**config.mk**
```make
export PLATFORM = ihp-sg13g2
export DESIGN_NAME = alt_read_buffer_flat
export DESIGN_NICKNAME = d
export VERILOG_FILES = /design/src/rtl/alt_rd_pkg.sv /design/src/rtl/alt_read_buffer_if.sv /design/src/rtl/alt_rd_mem.sv /design/src/rtl/alt_read_buffer.sv /design/src/flat_wrapper.sv
export SDC_FILE = /design/constraint.sdc
export NUM_CORES = 1
export LEC_CHECK = 0
export BUFFER_PORTS_ARGS = -buffer_cell sg13g2_buf_4
export CAP_MARGIN = 20
export CORE_MARGIN = 24
export CORE_UTILIZATION = 26
export CTS_BUF_LIST = sg13g2_buf_8 sg13g2_buf_16
export DETAILED_ROUTE_END_ITERATION = 6
export GPL_ROUTABILITY_DRIVEN = 0
export HOLD_SLACK_MARGIN = 0.03
export SYNTH_ARGS = -nofsm -noshare
export SYNTH_HDL_FRONTEND = slang
export SYNTH_SLANG_ARGS = --single-unit
```
**constraint.sdc**
```tcl
create_clock -name clk -period 3 [get_ports clk]
set_clock_uncertainty 0.05 [all_clocks]
set_input_delay 0.3 -clock clk [delete_from_list [all_inputs] [get_ports clk]]
set_output_delay 0.3 -clock clk [all_outputs]
set_load 0.03 [all_outputs]
```
**src/rtl/alt_rd_pkg.sv**
```systemverilog
// Shared definitions for the alternating-read buffer: default data width,
// turn encodings and pointer-width helper.
package alt_rd_pkg;

    localparam int unsigned WIDTH = 16;

    // Turn encodings for next_port
    localparam logic PORT_1 = 1'b0;
    localparam logic PORT_2 = 1'b1;

    // Width of a circular pointer into a depth-entry array (at least one bit)
    function automatic int unsigned ptr_width(input int unsigned depth);
        return (depth > 1) ? $clog2(depth) : 1;
    endfunction

endpackage

```
**src/rtl/alt_read_buffer_if.sv**
```systemverilog
// Producer/consumer bus of the alternating-read buffer. The master side is the
// environment (producer and both consumers); the slave side is the buffer.
interface alt_read_buffer_if #(
    parameter int unsigned WIDTH = alt_rd_pkg::WIDTH,
    parameter int unsigned DEPTH = 4
);

    localparam int unsigned CW = $clog2(DEPTH) + 1;

    logic             wr_en;
    logic [WIDTH-1:0] wr_data;
    logic             rd_en_1;
    logic             rd_en_2;
    logic [WIDTH-1:0] read_port_1;
    logic [WIDTH-1:0] read_port_2;
    logic             rd_valid_1;
    logic             rd_valid_2;
    logic             next_port;
    logic [CW-1:0]    count;
    logic             full;
    logic             empty;

    modport master (
        output wr_en, wr_data, rd_en_1, rd_en_2,
        input  read_port_1, read_port_2, rd_valid_1, rd_valid_2,
        input  next_port, count, full, empty
    );

    modport slave (
        input  wr_en, wr_data, rd_en_1, rd_en_2,
        output read_port_1, read_port_2, rd_valid_1, rd_valid_2,
        output next_port, count, full, empty
    );

endinterface

```
**src/rtl/alt_rd_mem.sv**
```systemverilog
// DEPTH x WIDTH storage array: one synchronous write port and one
// asynchronous read address. Contents are deliberately not reset.
module alt_rd_mem
    import alt_rd_pkg::*;
#(
    parameter int unsigned WIDTH = alt_rd_pkg::WIDTH,
    parameter int unsigned DEPTH = 4,
    parameter int unsigned AW    = ptr_width(DEPTH)
) (
    input  logic             clk,
    input  logic             we,
    input  logic [AW-1:0]    waddr,
    input  logic [WIDTH-1:0] wdata,
    input  logic [AW-1:0]    raddr,
    output logic [WIDTH-1:0] rdata
);

    logic [WIDTH-1:0] mem [DEPTH];

    // Load the addressed entry on an accepted write
    always_ff @(posedge clk) begin
        if (we) begin
            mem[waddr] <= wdata;
        end
    end

    assign rdata = mem[raddr];

endmodule

```
**src/rtl/alt_read_buffer.sv**
```systemverilog
// Circular buffer with one write port and two read ports served strictly in
// turn (port 1, port 2, port 1, ...). Read data lands in a per-port register
// one cycle after an accepted request, flagged by a one-cycle rd_valid pulse.
module alt_read_buffer
    import alt_rd_pkg::*;
#(
    parameter int unsigned WIDTH = alt_rd_pkg::WIDTH,
    parameter int unsigned DEPTH = 4
) (
    input  logic             clk,
    input  logic             rst,
    alt_read_buffer_if.slave bus
);

    localparam int unsigned AW = ptr_width(DEPTH);
    localparam int unsigned CW = $clog2(DEPTH) + 1;

    logic [AW-1:0]    wr_ptr_q, wr_ptr_d;
    logic [AW-1:0]    rd_ptr_q, rd_ptr_d;
    logic [CW-1:0]    count_q, count_d;
    logic             turn_q, turn_d;
    logic [WIDTH-1:0] rp1_q, rp1_d;
    logic [WIDTH-1:0] rp2_q, rp2_d;
    logic             v1_q, v1_d;
    logic             v2_q, v2_d;

    logic             full;
    logic             empty;
    logic             wr_ok;
    logic             rd_ok_1;
    logic             rd_ok_2;
    logic             rd_ok;
    logic [WIDTH-1:0] mem_rdata;

    // Flags come straight from the registered count; no same-cycle bypass
    assign full  = (count_q == CW'(DEPTH));
    assign empty = (count_q == '0);

    assign wr_ok   = bus.wr_en && !full;
    assign rd_ok_1 = bus.rd_en_1 && (turn_q == PORT_1) && !empty;
    assign rd_ok_2 = bus.rd_en_2 && (turn_q == PORT_2) && !empty;
    assign rd_ok   = rd_ok_1 || rd_ok_2;

    alt_rd_mem #(
        .WIDTH (WIDTH),
        .DEPTH (DEPTH),
        .AW    (AW)
    ) u_mem (
        .clk   (clk),
        .we    (wr_ok && !rst),
        .waddr (wr_ptr_q),
        .wdata (bus.wr_data),
        .raddr (rd_ptr_q),
        .rdata (mem_rdata)
    );

    // Next-state: pointers, occupancy, turn bit and per-port output registers
    always_comb begin
        wr_ptr_d = wr_ptr_q;
        rd_ptr_d = rd_ptr_q;
        count_d  = count_q;
        turn_d   = turn_q;
        rp1_d    = rp1_q;
        rp2_d    = rp2_q;
        v1_d     = rd_ok_1;
        v2_d     = rd_ok_2;

        if (wr_ok) begin
            wr_ptr_d = wr_ptr_q + AW'(1);
        end
        if (rd_ok) begin
            rd_ptr_d = rd_ptr_q + AW'(1);
            turn_d   = ~turn_q;
        end
        if (rd_ok_1) begin
            rp1_d = mem_rdata;
        end
        if (rd_ok_2) begin
            rp2_d = mem_rdata;
        end

        unique case ({wr_ok, rd_ok})
            2'b10:   count_d = count_q + CW'(1);
            2'b01:   count_d = count_q - CW'(1);
            default: count_d = count_q;
        endcase
    end

    // State registers; reset wins over any same-cycle request
    always_ff @(posedge clk) begin
        if (rst) begin
            wr_ptr_q <= '0;
            rd_ptr_q <= '0;
            count_q  <= '0;
            turn_q   <= PORT_1;
            rp1_q    <= '0;
            rp2_q    <= '0;
            v1_q     <= 1'b0;
            v2_q     <= 1'b0;
        end else begin
            wr_ptr_q <= wr_ptr_d;
            rd_ptr_q <= rd_ptr_d;
            count_q  <= count_d;
            turn_q   <= turn_d;
            rp1_q    <= rp1_d;
            rp2_q    <= rp2_d;
            v1_q     <= v1_d;
            v2_q     <= v2_d;
        end
    end

    assign bus.read_port_1 = rp1_q;
    assign bus.read_port_2 = rp2_q;
    assign bus.rd_valid_1  = v1_q;
    assign bus.rd_valid_2  = v2_q;
    assign bus.next_port   = turn_q;
    assign bus.count       = count_q;
    assign bus.full        = full;
    assign bus.empty       = empty;

endmodule
```
**src/flat_wrapper.sv**
```systemverilog
// flat-port wrapper written by rule: the top's interface ports become plain ports
module alt_read_buffer_flat import alt_rd_pkg::*;
#(
    parameter int unsigned WIDTH = alt_rd_pkg::WIDTH,
    parameter int unsigned DEPTH = 4
)
  (clk, rst, bus_wr_en, bus_wr_data, bus_rd_en_1, bus_rd_en_2, bus_read_port_1, bus_read_port_2, bus_rd_valid_1, bus_rd_valid_2, bus_next_port, bus_count, bus_full, bus_empty);
  alt_read_buffer_if #(.WIDTH(WIDTH), .DEPTH(DEPTH)) bus_i ();
  input  logic clk;
  input  logic rst;
  input wire logic [$bits(bus_i.wr_en)-1:0] bus_wr_en;
  input wire logic [$bits(bus_i.wr_data)-1:0] bus_wr_data;
  input wire logic [$bits(bus_i.rd_en_1)-1:0] bus_rd_en_1;
  input wire logic [$bits(bus_i.rd_en_2)-1:0] bus_rd_en_2;
  output wire logic [$bits(bus_i.read_port_1)-1:0] bus_read_port_1;
  output wire logic [$bits(bus_i.read_port_2)-1:0] bus_read_port_2;
  output wire logic [$bits(bus_i.rd_valid_1)-1:0] bus_rd_valid_1;
  output wire logic [$bits(bus_i.rd_valid_2)-1:0] bus_rd_valid_2;
  output wire logic [$bits(bus_i.next_port)-1:0] bus_next_port;
  output wire logic [$bits(bus_i.count)-1:0] bus_count;
  output wire logic [$bits(bus_i.full)-1:0] bus_full;
  output wire logic [$bits(bus_i.empty)-1:0] bus_empty;
  assign bus_i.wr_en = bus_wr_en;
  assign bus_i.wr_data = bus_wr_data;
  assign bus_i.rd_en_1 = bus_rd_en_1;
  assign bus_i.rd_en_2 = bus_rd_en_2;
  assign bus_read_port_1 = bus_i.read_port_1;
  assign bus_read_port_2 = bus_i.read_port_2;
  assign bus_rd_valid_1 = bus_i.rd_valid_1;
  assign bus_rd_valid_2 = bus_i.rd_valid_2;
  assign bus_next_port = bus_i.next_port;
  assign bus_count = bus_i.count;
  assign bus_full = bus_i.full;
  assign bus_empty = bus_i.empty;
  alt_read_buffer #(.WIDTH(WIDTH), .DEPTH(DEPTH)) u_core (.clk(clk), .rst(rst), .bus(bus_i));
endmodule
```
**ihp-sg13g2_excerpts/config.mk**
```make
# Some lines of ihp-sg13g2/config.mk
# A value set with ?= is a default, which the design's own settings replace.
export DONT_USE_CELLS += \
sg13g2_lgcp_1 \
sg13g2_sighold \
sg13g2_slgcp_1 \
sg13g2_dfrbp_2
export IO_PLACER_V ?= Metal2
export IO_PLACER_H ?= Metal3
export MIN_ROUTING_LAYER    ?= Metal2
export MAX_ROUTING_LAYER    ?= Metal5
```
**ihp-sg13g2_excerpts/tech.lef**
```lef
# Some lines of ihp-sg13g2/lef/sg13g2_tech.lef
LAYER Metal1
  TYPE ROUTING ;
  DIRECTION HORIZONTAL ;
  PITCH 0.42 ;
  WIDTH 0.16 ;
END Metal1
LAYER Metal2
  TYPE ROUTING ;
  DIRECTION VERTICAL ;
  PITCH 0.48 ;
  WIDTH 0.20 ;
END Metal2
LAYER Metal3
  TYPE ROUTING ;
  DIRECTION HORIZONTAL ;
  PITCH 0.42 ;
  WIDTH 0.20 ;
END Metal3
LAYER Metal4
  TYPE ROUTING ;
  DIRECTION VERTICAL ;
  PITCH 0.48 ;
  WIDTH 0.20 ;
END Metal4
LAYER Metal5
  TYPE ROUTING ;
  DIRECTION HORIZONTAL ;
  PITCH 0.42 ;
  WIDTH 0.20 ;
END Metal5
# Some lines of ihp-sg13g2/lef/sg13g2_stdcell.lef
SITE CoreSite
  CLASS CORE ;
  SIZE 0.48 BY 3.78 ;
END CoreSite
```
**ihp-sg13g2_excerpts/setRC.tcl**
```tcl
# Some lines of ihp-sg13g2/setRC.tcl
# Resistance in kohm and capacitance in pF, per um of wire. Final timing uses extracted values instead.
set_layer_rc -layer Metal2 -resistance 2.53519E-03 -capacitance 1.69121E-04
set_layer_rc -layer Metal3 -resistance 1.54329E-03 -capacitance 1.82832E-04
set_layer_rc -layer Metal4 -resistance 6.31424E-04 -capacitance 1.66454E-04
set_layer_rc -layer Metal5 -resistance 6.84051E-04 -capacitance 8.57431E-05
set_wire_rc -signal -resistance 2.07259E-03 -capacitance 1.73072E-04
set_wire_rc -clock -resistance 2.48603E-03 -capacitance 1.44812E-04
```
**ihp-sg13g2_excerpts/cells.lib**
```liberty
/* Parts of the Liberty data used for synthesis and timing (excerpt, values as in the source). It
   holds, for a selection of cell families, the type with the most total area after synthesis of the
   first run. Some cells of the worst setup path after synthesis of the first run are included.
   Delay tables are given for some arcs of that path. Everything else is left out. */
/* ihp-sg13g2/lib/sg13g2_stdcell_typ_1p20V_25C.lib */
library (sg13g2_stdcell_typ_1p20V_25C) {
  delay_model : table_lookup;
  capacitive_load_unit (1,pf);
  leakage_power_unit : "1pW";
  time_unit : "1ns";
  voltage_unit : "1V";
  input_threshold_pct_fall : 50;
  input_threshold_pct_rise : 50;
  nom_temperature : 25;
  nom_voltage : 1.2;
  output_threshold_pct_fall : 50;
  output_threshold_pct_rise : 50;
  slew_lower_threshold_pct_fall : 20;
  slew_lower_threshold_pct_rise : 20;
  slew_upper_threshold_pct_fall : 80;
  slew_upper_threshold_pct_rise : 80;
  operating_conditions (sg13g2_stdcell_typ_1p20V_25C) {
    process : 1;
    temperature : 25;
    voltage : 1.2;
  }
  lu_table_template (TIMING_DELAY_7x7ds1) {
    variable_1 : input_net_transition;
    variable_2 : total_output_net_capacitance;
  }
  cell (sg13g2_a22oi_1) {
    area : 10.8486;
    cell_leakage_power : 138.865;
    pin (Y) {
      direction : "output";
      function : "!((A1*A2)+(B1*B2))";
    }
    pin (A1) {
      direction : "input";
      capacitance : 0.00310361;
    }
    pin (A2) {
      direction : "input";
      capacitance : 0.00309569;
    }
    pin (B1) {
      direction : "input";
      capacitance : 0.00303787;
    }
    pin (B2) {
      direction : "input";
      capacitance : 0.00301539;
    }
  }
  cell (sg13g2_buf_16) {
    area : 45.36;
    pin (X) {
      direction : "output";
      function : "A";
      timing () {
        related_pin : "A";
        timing_sense : positive_unate;
        timing_type : combinational;
        cell_rise (TIMING_DELAY_7x7ds1) {
          index_1 ("0.0186, 0.0966, 0.174, 0.3294, 0.6408, 1.263, 2.5074");
          index_2 ("0.001, 0.3744, 0.624, 1.0368, 1.728, 2.88, 4.8");
          values ( \
            "0.0559696, 0.129942, 0.174003, 0.246122, 0.366899, 0.567565, 0.901839", \
            "0.09361, 0.168776, 0.212744, 0.284899, 0.405533, 0.606663, 0.940961", \
            "0.118026, 0.195208, 0.238981, 0.311206, 0.431669, 0.632459, 0.966917", \
            "0.153532, 0.234971, 0.278392, 0.350112, 0.470125, 0.670778, 1.00496", \
            "0.20233, 0.294003, 0.336776, 0.408536, 0.527923, 0.72739, 1.06152", \
            "0.267844, 0.375442, 0.419163, 0.490642, 0.60992, 0.808407, 1.14129", \
            "0.357741, 0.487835, 0.534002, 0.609052, 0.728364, 0.926306, 1.25873" \
          );
        }
      }
    }
    pin (A) {
      direction : "input";
      capacitance : 0.0170499;
    }
  }
  cell (sg13g2_dfrbpq_1) {
    area : 48.9888;
    cell_leakage_power : 510.516;
    pin (Q) {
      direction : "output";
      function : "IQ";
    }
    pin (CLK) {
      direction : "input";
      capacitance : 0.00276968;
    }
    pin (D) {
      direction : "input";
      capacitance : 0.00141962;
    }
    pin (RESET_B) {
      direction : "input";
      capacitance : 0.00508666;
    }
    ff (IQ,IQN) {
      clear : "RESET_B'";
      clocked_on : "CLK";
      next_state : "D";
    }
  }
  cell (sg13g2_mux2_1) {
    area : 18.144;
    cell_leakage_power : 246.339;
    pin (X) {
      direction : "output";
      function : "(!S*A0)+(S*A1)";
    }
    pin (A0) {
      direction : "input";
      capacitance : 0.00278055;
    }
    pin (A1) {
      direction : "input";
      capacitance : 0.00288461;
    }
    pin (S) {
      direction : "input";
      capacitance : 0.00505031;
    }
  }
  cell (sg13g2_nor4_2) {
    area : 21.7728;
    pin (Y) {
      direction : "output";
      function : "!(A+B+C+D)";
      timing () {
        related_pin : "C";
        timing_sense : negative_unate;
        timing_type : combinational;
        cell_rise (TIMING_DELAY_7x7ds1) {
          index_1 ("0.0186, 0.0966, 0.174, 0.3294, 0.6408, 1.263, 2.5074");
          index_2 ("0.001, 0.0468, 0.078, 0.1296, 0.216, 0.36, 0.6");
          values ( \
            "0.0914896, 0.366506, 0.550948, 0.855455, 1.36546, 2.2153, 3.6316", \
            "0.115165, 0.392629, 0.577629, 0.883228, 1.39341, 2.24354, 3.6603", \
            "0.13108, 0.416917, 0.602156, 0.908036, 1.41844, 2.26848, 3.6865", \
            "0.153907, 0.466131, 0.653109, 0.959166, 1.47017, 2.32141, 3.73868", \
            "0.184139, 0.555214, 0.753106, 1.06475, 1.57717, 2.42881, 3.84633", \
            "0.230443, 0.693614, 0.92144, 1.25852, 1.78741, 2.64101, 4.05772", \
            "0.308915, 0.898428, 1.17894, 1.57503, 2.16212, 3.05847, 4.48963" \
          );
        }
      }
    }
    pin (A) {
      direction : "input";
      capacitance : 0.00575888;
    }
    pin (B) {
      direction : "input";
      capacitance : 0.00571716;
    }
    pin (C) {
      direction : "input";
      capacitance : 0.00567206;
    }
    pin (D) {
      direction : "input";
      capacitance : 0.00553397;
    }
  }
}
```
Cells and area after synthesis of the first run, for the excerpt's cell types.
Instances and area: dfrbpq_1 (number 108, total area 5290.8 um^2); mux2_1 (number 60, total area 1088.6 um^2); a22oi_1 (number 32, total area 347.2 um^2); buf_16 (number 1, total area 45.4 um^2); nor4_2 (number 2, total area 43.5 um^2); other types (30) (number 122, total area 1593.0 um^2); total (number 325, total area 8408.5 um^2).

Slew, load and delay along the worst setup path after synthesis of the first run. Ideal clock, no wire load.

Kind: flip-flop to flip-flop. Clock arrival at the launching flip-flop: 0.0000 ns.

Arcs: dfrbpq_1 (timing arc CLK to Q, transitions rise to rise, input slew 0.0000 ns, output load 0.0473 pF, arc delay 0.2790 ns, output arrival 0.2790 ns); buf_16 (timing arc A to X, transitions rise to rise, input slew 0.1990 ns, output load 0.0305 pF, arc delay 0.1299 ns, output arrival 0.4089 ns); nor2_2 (timing arc A to Y, transitions rise to fall, input slew 0.0302 ns, output load 0.0115 pF, arc delay 0.0413 ns, output arrival 0.4501 ns); and2_2 (timing arc B to X, transitions fall to fall, input slew 0.0612 ns, output load 0.0356 pF, arc delay 0.1454 ns, output arrival 0.5956 ns); nor4_2 (timing arc C to Y, transitions fall to rise, input slew 0.0687 ns, output load 0.0392 pF, arc delay 0.3376 ns, output arrival 0.9332 ns); buf_8 (timing arc A to X, transitions rise to rise, input slew 0.3834 ns, output load 0.0510 pF, arc delay 0.1844 ns, output arrival 1.1176 ns); mux2_1 (timing arc S to X, transitions rise to fall, input slew 0.0530 ns, output load 0.0014 pF, arc delay 0.1546 ns, output arrival 1.2722 ns).

Arrival: 1.2722 ns. Data required time: 2.8284 ns. Setup slack: 1.5562 ns.

==> results of run 1 <==
==> cells by family (layout without fill, tap and decap cells) <==
kind of cell	after synthesis	in the layout	share of synthesized area, %
compound gates	42	42	5.44
xor+xnor	5	5	0.863
buf+inv	54	139	5.07
flops	108	108	62.9
mux	82	82	21.6
other cells	1	108	0.0863
simple gates	33	33	3.99
==> cell type report <==
| class | instances | area (um2) | share of cell area, % |
|---|---|---|---|
| flip-flops and latches | 108 | 5290 | 49.2 |
| inverters | 35 | 192 | 1.79 |
| clock buffers | 17 | 749 | 6.96 |
| multi-input cells | 162 | 2690 | 25.0 |
| tie cells | 108 | 784 | 7.28 |
| repair buffers | 83 | 1040 | 9.64 |
| clock inverters | 4 | 21.8 | 0.202 |
==> synthesized netlist by cell type, drive strengths merged <==
cell	number
mux2	66
dfrbpq	108
mux4	16
xor2	3
a221oi	1
nand3b	2
tiehi	1
or2	1
nor3	2
a21o	1
xnor2	2
nand2	4
or3	1
nor2b	2
buf	19
nand2b	5
a21oi	8
nor2	8
and2	2
nand3	2
inv	35
nor4	3
a22oi	32
and4	1
==> critical path, delay by kind of cell, from the launching register on <==
kind            cells  cell delay (ns)
mux                 1             0.18
flops               1             0.20
simple gates        2             0.52
buf+inv             2             0.46
compound gates      1             0.17
==> registers in the layout (all words and copies together) (netlist names), named ones only <==
register	cells
u_core.bus.count	3
u_core.bus.next_port	1
u_core.bus.rd_valid_1	1
u_core.bus.rd_valid_2	1
u_core.bus.read_port_1	16
u_core.bus.read_port_2	16
u_core.rd_ptr_q	2
u_core.u_mem.mem	64
u_core.wr_ptr_q	2
==> where the power goes <==
group	internal [uW]	switching, uW	total, uW
clock network	802	403	1210
logic	336	271	606
registers	2350	117	2460
==> metrics by stage <==
stage,std cells,setup slack (ns),total power [uW]
after floorplan,432,1.56,2900
after global placement,496,1.27,3070
after detailed placement,496,1.28,3090
after CTS,517,1.27,4310
after global routing,517,1.17,4420
final,517,1.30,4280
==> placed cells by master, fill, tap and decap left out, types with 2 or more instances in the layout <==
| cell type | n |
|---|---|
| xor2_1 | 3 |
| nand3b_1 | 2 |
| buf_16 | 16 |
| inv_1 | 38 |
| mux4_1 | 16 |
| a21oi_1 | 6 |
| nor2_1 | 7 |
| buf_1 | 23 |
| nor2b_1 | 2 |
| nor4_2 | 2 |
| mux2_2 | 6 |
| tiehi | 108 |
| xnor2_1 | 2 |
| nand2b_1 | 5 |
| nand2_1 | 4 |
| buf_4 | 60 |
| mux2_1 | 60 |
| dfrbpq_1 | 108 |
| a21oi_2 | 2 |
| nand3_1 | 2 |
| a22oi_1 | 32 |
==> worst paths after layout <==
| path | cells after the start | slack, ns | to | startpoint |
|---|---|---|---|---|
| worst max register to register | 6 | 1.30 | u_core.u_mem.mem[1][12] | u_core.bus.count[0] |
| worst min-delay path | 2 | 0.16 | u_core.u_mem.mem[0][10] | bus_wr_data[10] |
| worst min register to register | 2 | 0.26 | u_core.bus.read_port_2[7] | u_core.bus.read_port_2[7] |
| worst max-delay path | 6 | 1.30 | u_core.u_mem.mem[1][12] | u_core.bus.count[0] |
==> routing by layer <==
| metal | track usage (%) | vias to the layer above | wire, um | part of all wire (%) |
|---|---|---|---|---|
| Metal5 | 0 | - | 0 | 0 |
| Metal4 | 0 | 0 | 51 | 0.31 |
| Metal3 | 7.10 | 8 | 7440 | 46 |
| Metal2 | 10.2 | 1259 | 8750 | 54 |
| Metal1 | - | 1534 | - | - |
==> flow_summary.ini, run 1 <==
[placement]
dp_hpwl_mm = 12.9
placed_area_um2 = 9990
io_buffer_count = 60

[clocking]
cts-root-buf = buf_8
htreeDepth = 4
cts_tree = done
cts.repair.resized = 0
cts_buffer_depth = 2
clk_pin_slew_worst_paths_ns = 0.03
cts_setup_buffers = 0
clock_sink_count = 108
clock_latency_ns = 0.30
cts_buffers = 17
hold_buffers = 0

[synth]
synth.distinct_cells = 35
synth_top_area_share_pct = 62.9
syn_inst = 325
synthTopCellsByArea = dfrbpq_1 (63%), mux2_1 (13%), mux4_1 (7.3%), a22oi_1 (4.1%), inv_1 (2.2%)
synth_area_leader_cell = dfrbpq_1
synth_seq_cells = 108
yosys_warnings = 1
syn_area_per_cell_um2 = 25.9
seq_area_frac_synth_pct = 62.9
syn_area_um2 = 8410

[timing]
finalCritPeriodShare_pct = 56.6
holdWs_ns = 0.157
setup_violations = 0
grt_setup_unrepaired = false
hold_viol = 0
slew_headroom_pct = 82.8
drv_fanout = 1
fmax_mhz = 589
worst_slew_pin_slew_ns = 0.433
min_period_ns = 1.70
final.setup.tns_ns = 0
slew_viol_final = 0

[status]
violations = max-fanout violations
status = finished, violations left

[pwr]
ir_drop_mv = 5.15
p_leak_uw = 1.35
power_density_nw_per_um2 = 397

[route]
drt_iter0_drc = 63
vias = 2801
firstDrtPassIters = 4
wl_mm = 16.2
drc = 0
avgViaCountPerCell = 5.42
ant_nets = 0
detail_route.wl_per_cell_um = 31.4

[layout]
fillers = 1934
fin_nets = 536
syn2layout_area_growth_pct = 28.0
fin_area_um2 = 10800
n_antenna_cell = 0
utilization_pct = 34.5
drive_above_1_share_pct = 17.8

[critical_path]
critPathLaunchType = flop
endpoint_kind = flop
crit_required_ns = 3.12
critical-path-max-stage-delay_ns = 0.42
path_common_cell = buf_1
cp_data_arrival_time_ns = 1.82
cpMaxStageDelayCell = nand3b_1
cp_max_fo = 8
setup.worst_path.class = flop to flop
cp_cell_sequence = buf_1, nor2_2, a21oi_1, nand3b_1, buf_1, mux2_1

[grt]
grt_pass1_wl_mm = 23.9
track_usage_pct = 4.25
antenna_found_initial = 0
grt_max_degree = 17
grt_pass1_vias = 3068
overflow = 0

[floorplan]
coreArea_um2 = 31200
chipHeight_um = 228
rows = 46
die_area_um2 = 51900
start_util_pct = 26.9
io_pins = 61
die_w_um = 228
n_tap_cell = 0

[flow_run]
maxCapViolCount = 0

[min_path]
min_path_type = primary input to flop
(Power assumes the default switching activity.)
==> run 2: changes to the inputs <==
Settings changed: ABC_AREA set to 1.
Clock period 3 ns to 1.4 ns, I/O delays scaled along.
==> run 2 against run 1 <==
The flow still finishes with violations (max-fanout violations). Synthesized cell count grew 61%. Clock-buffer cell count unchanged. Die area up 3.1%. Wire length rose by 1.4%. Clock power up 110%. Combinational power grew to 4.0 times the previous value. Non-clock buffer count increased by 37. Fmax is 34% higher. Critical path depth is 1 higher. Hold slack lost 0.11 ns. Largest cell class unchanged.
==> flow_summary.ini, run 2 <==
[critical_path]
cp_cell_sequence = nor2_2, nand2_2, nand2_2, nor3_2, nand2_2, buf_1, o21ai_1
crit_required_ns = 1.51
path_common_cell = nand2_2
cp_max_fo = 8
path_buf_inv = 1
cpLargestDelayFamily = simple AND/OR/NAND/NOR gates
cpMaxStageDelayCell = dfrbpq_1
cp_data_arrival_time_ns = 1.38
critical-path-max-stage-delay_ns = 0.24
endpoint_kind = flop
critPathLaunchType = flop
setup.worst_path.class = flop to flop

[layout]
fillers = 2125
utilization_pct = 34.7
fin_nets = 756
mostFrequentLayoutCell = o21ai_1
syn2layout_area_growth_pct = 29.3
top_register = u_core.u_mem.mem
largest_reg_flops = 64
layout_common_cells = o21ai_1 (132), dfrbpq_1 (108), tiehi (108), nand2_1 (89), a21oi_1 (70)
n_antenna_cell = 0
drive_above_1_share_pct = 12.6

[route]
avgViaCountPerCell = 5.19
vias = 3828
wl_metal3_mm = 7.84
drt_iter0_drc = 129
ant_nets = 0
wl_metal4_um = 150
wirelength_metal2_mm = 8.49
drc = 0
detail_route.wl_per_cell_um = 22.4
firstDrtPassIters = 4
wl_mm = 16.5

[clocking]
cts_buffers = 17
clock_latency_ns = 0.30
cts-root-buf = buf_8
cts_setup_buffers = 0
clock_sink_count = 108
cts_tree = done
clk_pin_slew_worst_paths_ns = 0.03
htreeDepth = 4
cts_buffer_depth = 2

[grt]
grt_pass1_wl_mm = 25.9
grt_max_degree = 17
track_usage_pct = 4.24
grt_pass1_vias = 3987
overflow = 0
antenna_found_initial = 0

[pwr]
power_uw = 11000
ir_drop_mv = 13.4
power_density_nw_per_um2 = 977
p_leak_uw = 1.39

[timing]
drv_fanout = 1
grt_setup_unrepaired = false
min_period_ns = 1.27
setup_violations = 0
hold_viol = 0
slew_headroom_pct = 92.0
fmax_mhz = 788
worst_slew_pin_slew_ns = 0.201
slew_viol_final = 0
final.setup.tns_ns = 0
finalCritPeriodShare_pct = 90.7

[floorplan]
die_area_um2 = 53500
io_pins = 61
n_tap_cell = 0
rows = 47
start_util_pct = 26.8
die_w_um = 231
chipHeight_um = 231
coreArea_um2 = 32600

[synth]
synth_most_common_cell = o21ai_1
seq_area_frac_synth_pct = 60.5
synth_area_leader_cell = dfrbpq_1
syn_inst = 523
synth.distinct_cells = 19
synth-main-ff-cell = dfrbpq_1
synth_seq_cells = 108
netlist_top_cells_count = o21ai_1 (132), dfrbpq_1 (108), nand2_1 (89)
syn_area_um2 = 8740
synth_top_area_share_pct = 60.5
synthTopCellsByArea = dfrbpq_1 (61%), o21ai_1 (14%), nand2_1 (7.4%), a21oi_1 (7.3%), inv_1 (3.7%)
syn_area_per_cell_um2 = 16.7
yosys_warnings = 1

[min_path]
min_path_type = primary input to flop

[placement]
dp_hpwl_mm = 13.2
io_buffer_count = 60

[status]
violations = max-fanout violations
status = finished, violations left

[flow_run]
maxCapViolCount = 0
[run 2: cell count changes in the layout (fill, tap and decap cells not counted), sizes merged, moves of 5 or more]
cell | before | now
a21oi | 8 | 70
a22oi | 32 | 0
buf | 100 | 134
inv | 39 | 65
mux2 | 66 | 0
mux4 | 16 | 0
nand2 | 4 | 93
nand2b | 5 | 0
o21ai | 0 | 132
[run 2: metal layers]
| layer | vias to the layer above | share of wire (%) | GRT usage, % |
|---|---|---|---|
| Metal2 | 1666 | 52 | 10.0 |
| Metal3 | 29 | 48 | 7.23 |
| Metal4 | 0 | 0.91 | 0 |
| Metal5 | - | 0 | 0 |
| Metal1 | 2133 | - | - |
[run 2: cell families after synthesis]
| group | share of synthesized area (%) |
|---|---|
| xor gates and xnor gates | 0.166 |
| buffers and inverters | 7.91 |
| AOI/OAI and AO/OA | 21.0 |
| and+or+nand+nor | 10.4 |
| other | 0.0830 |
| DFF | 60.5 |
[run 2: cell type report]
cell class | count | area, um2 | area share, %
flip-flops and latches | 108 | 5290 | 46.8
multi-input cells | 319 | 2750 | 24.3
repair buffers | 120 | 1370 | 12.1
tie cells | 108 | 784 | 6.93
clock buffers | 17 | 749 | 6.63
inverters | 61 | 336 | 2.97
clock inverters | 4 | 21.8 | 0.193
[run 2: path summary, 6_finish.rpt]
path                       start                      end  slack [ns]  cells after the start
max          u_core.bus.count[0]   u_core.u_mem.mem[3][8]        0.13                      7
max reg2reg  u_core.bus.count[0]   u_core.u_mem.mem[3][8]        0.13                      7
min              bus_wr_data[14]  u_core.u_mem.mem[0][14]        0.05                      3
min reg2reg   u_core.rd_ptr_q[1]                     flop        0.23                      1
[run 2: timing repair]
item                                    in CTS  in global routing
endpoints found under the setup margin       0                  5
gates resized for setup                      0                  2
hold buffers                                 3                  0
endpoints found under the hold margin        4                  0
[run 2: where the power goes]
group	switching [uW]	total, uW	internal (uW)
combinational	1470	2400	929
clock	869	2590	1720
sequential	400	6050	5650
total	2740	11000	8300
[run 2: stage by stage]
stage                     hold WS (ns)  setup WS (ns)  std cells  area [um2]
final                           0.0453          0.131        737       11300
after global routing            0.0449        0.00595        737       11300
after CTS                       0.0300         0.0569        737       11300
after detailed placement         0.229         0.0804        713       10500
after global placement           0.220          0.174        713       10500
after floorplan                  0.207          0.221        630        9520
[run 2: worst reg2reg max path: stages, from the launching register on]
cell,delay [ns]
dfrbpq_1,0.24
nor2_2,0.09
nand2_2,0.05
nand2_2,0.10
nor3_2,0.13
nand2_2,0.16
buf_1,0.19
o21ai_1,0.12
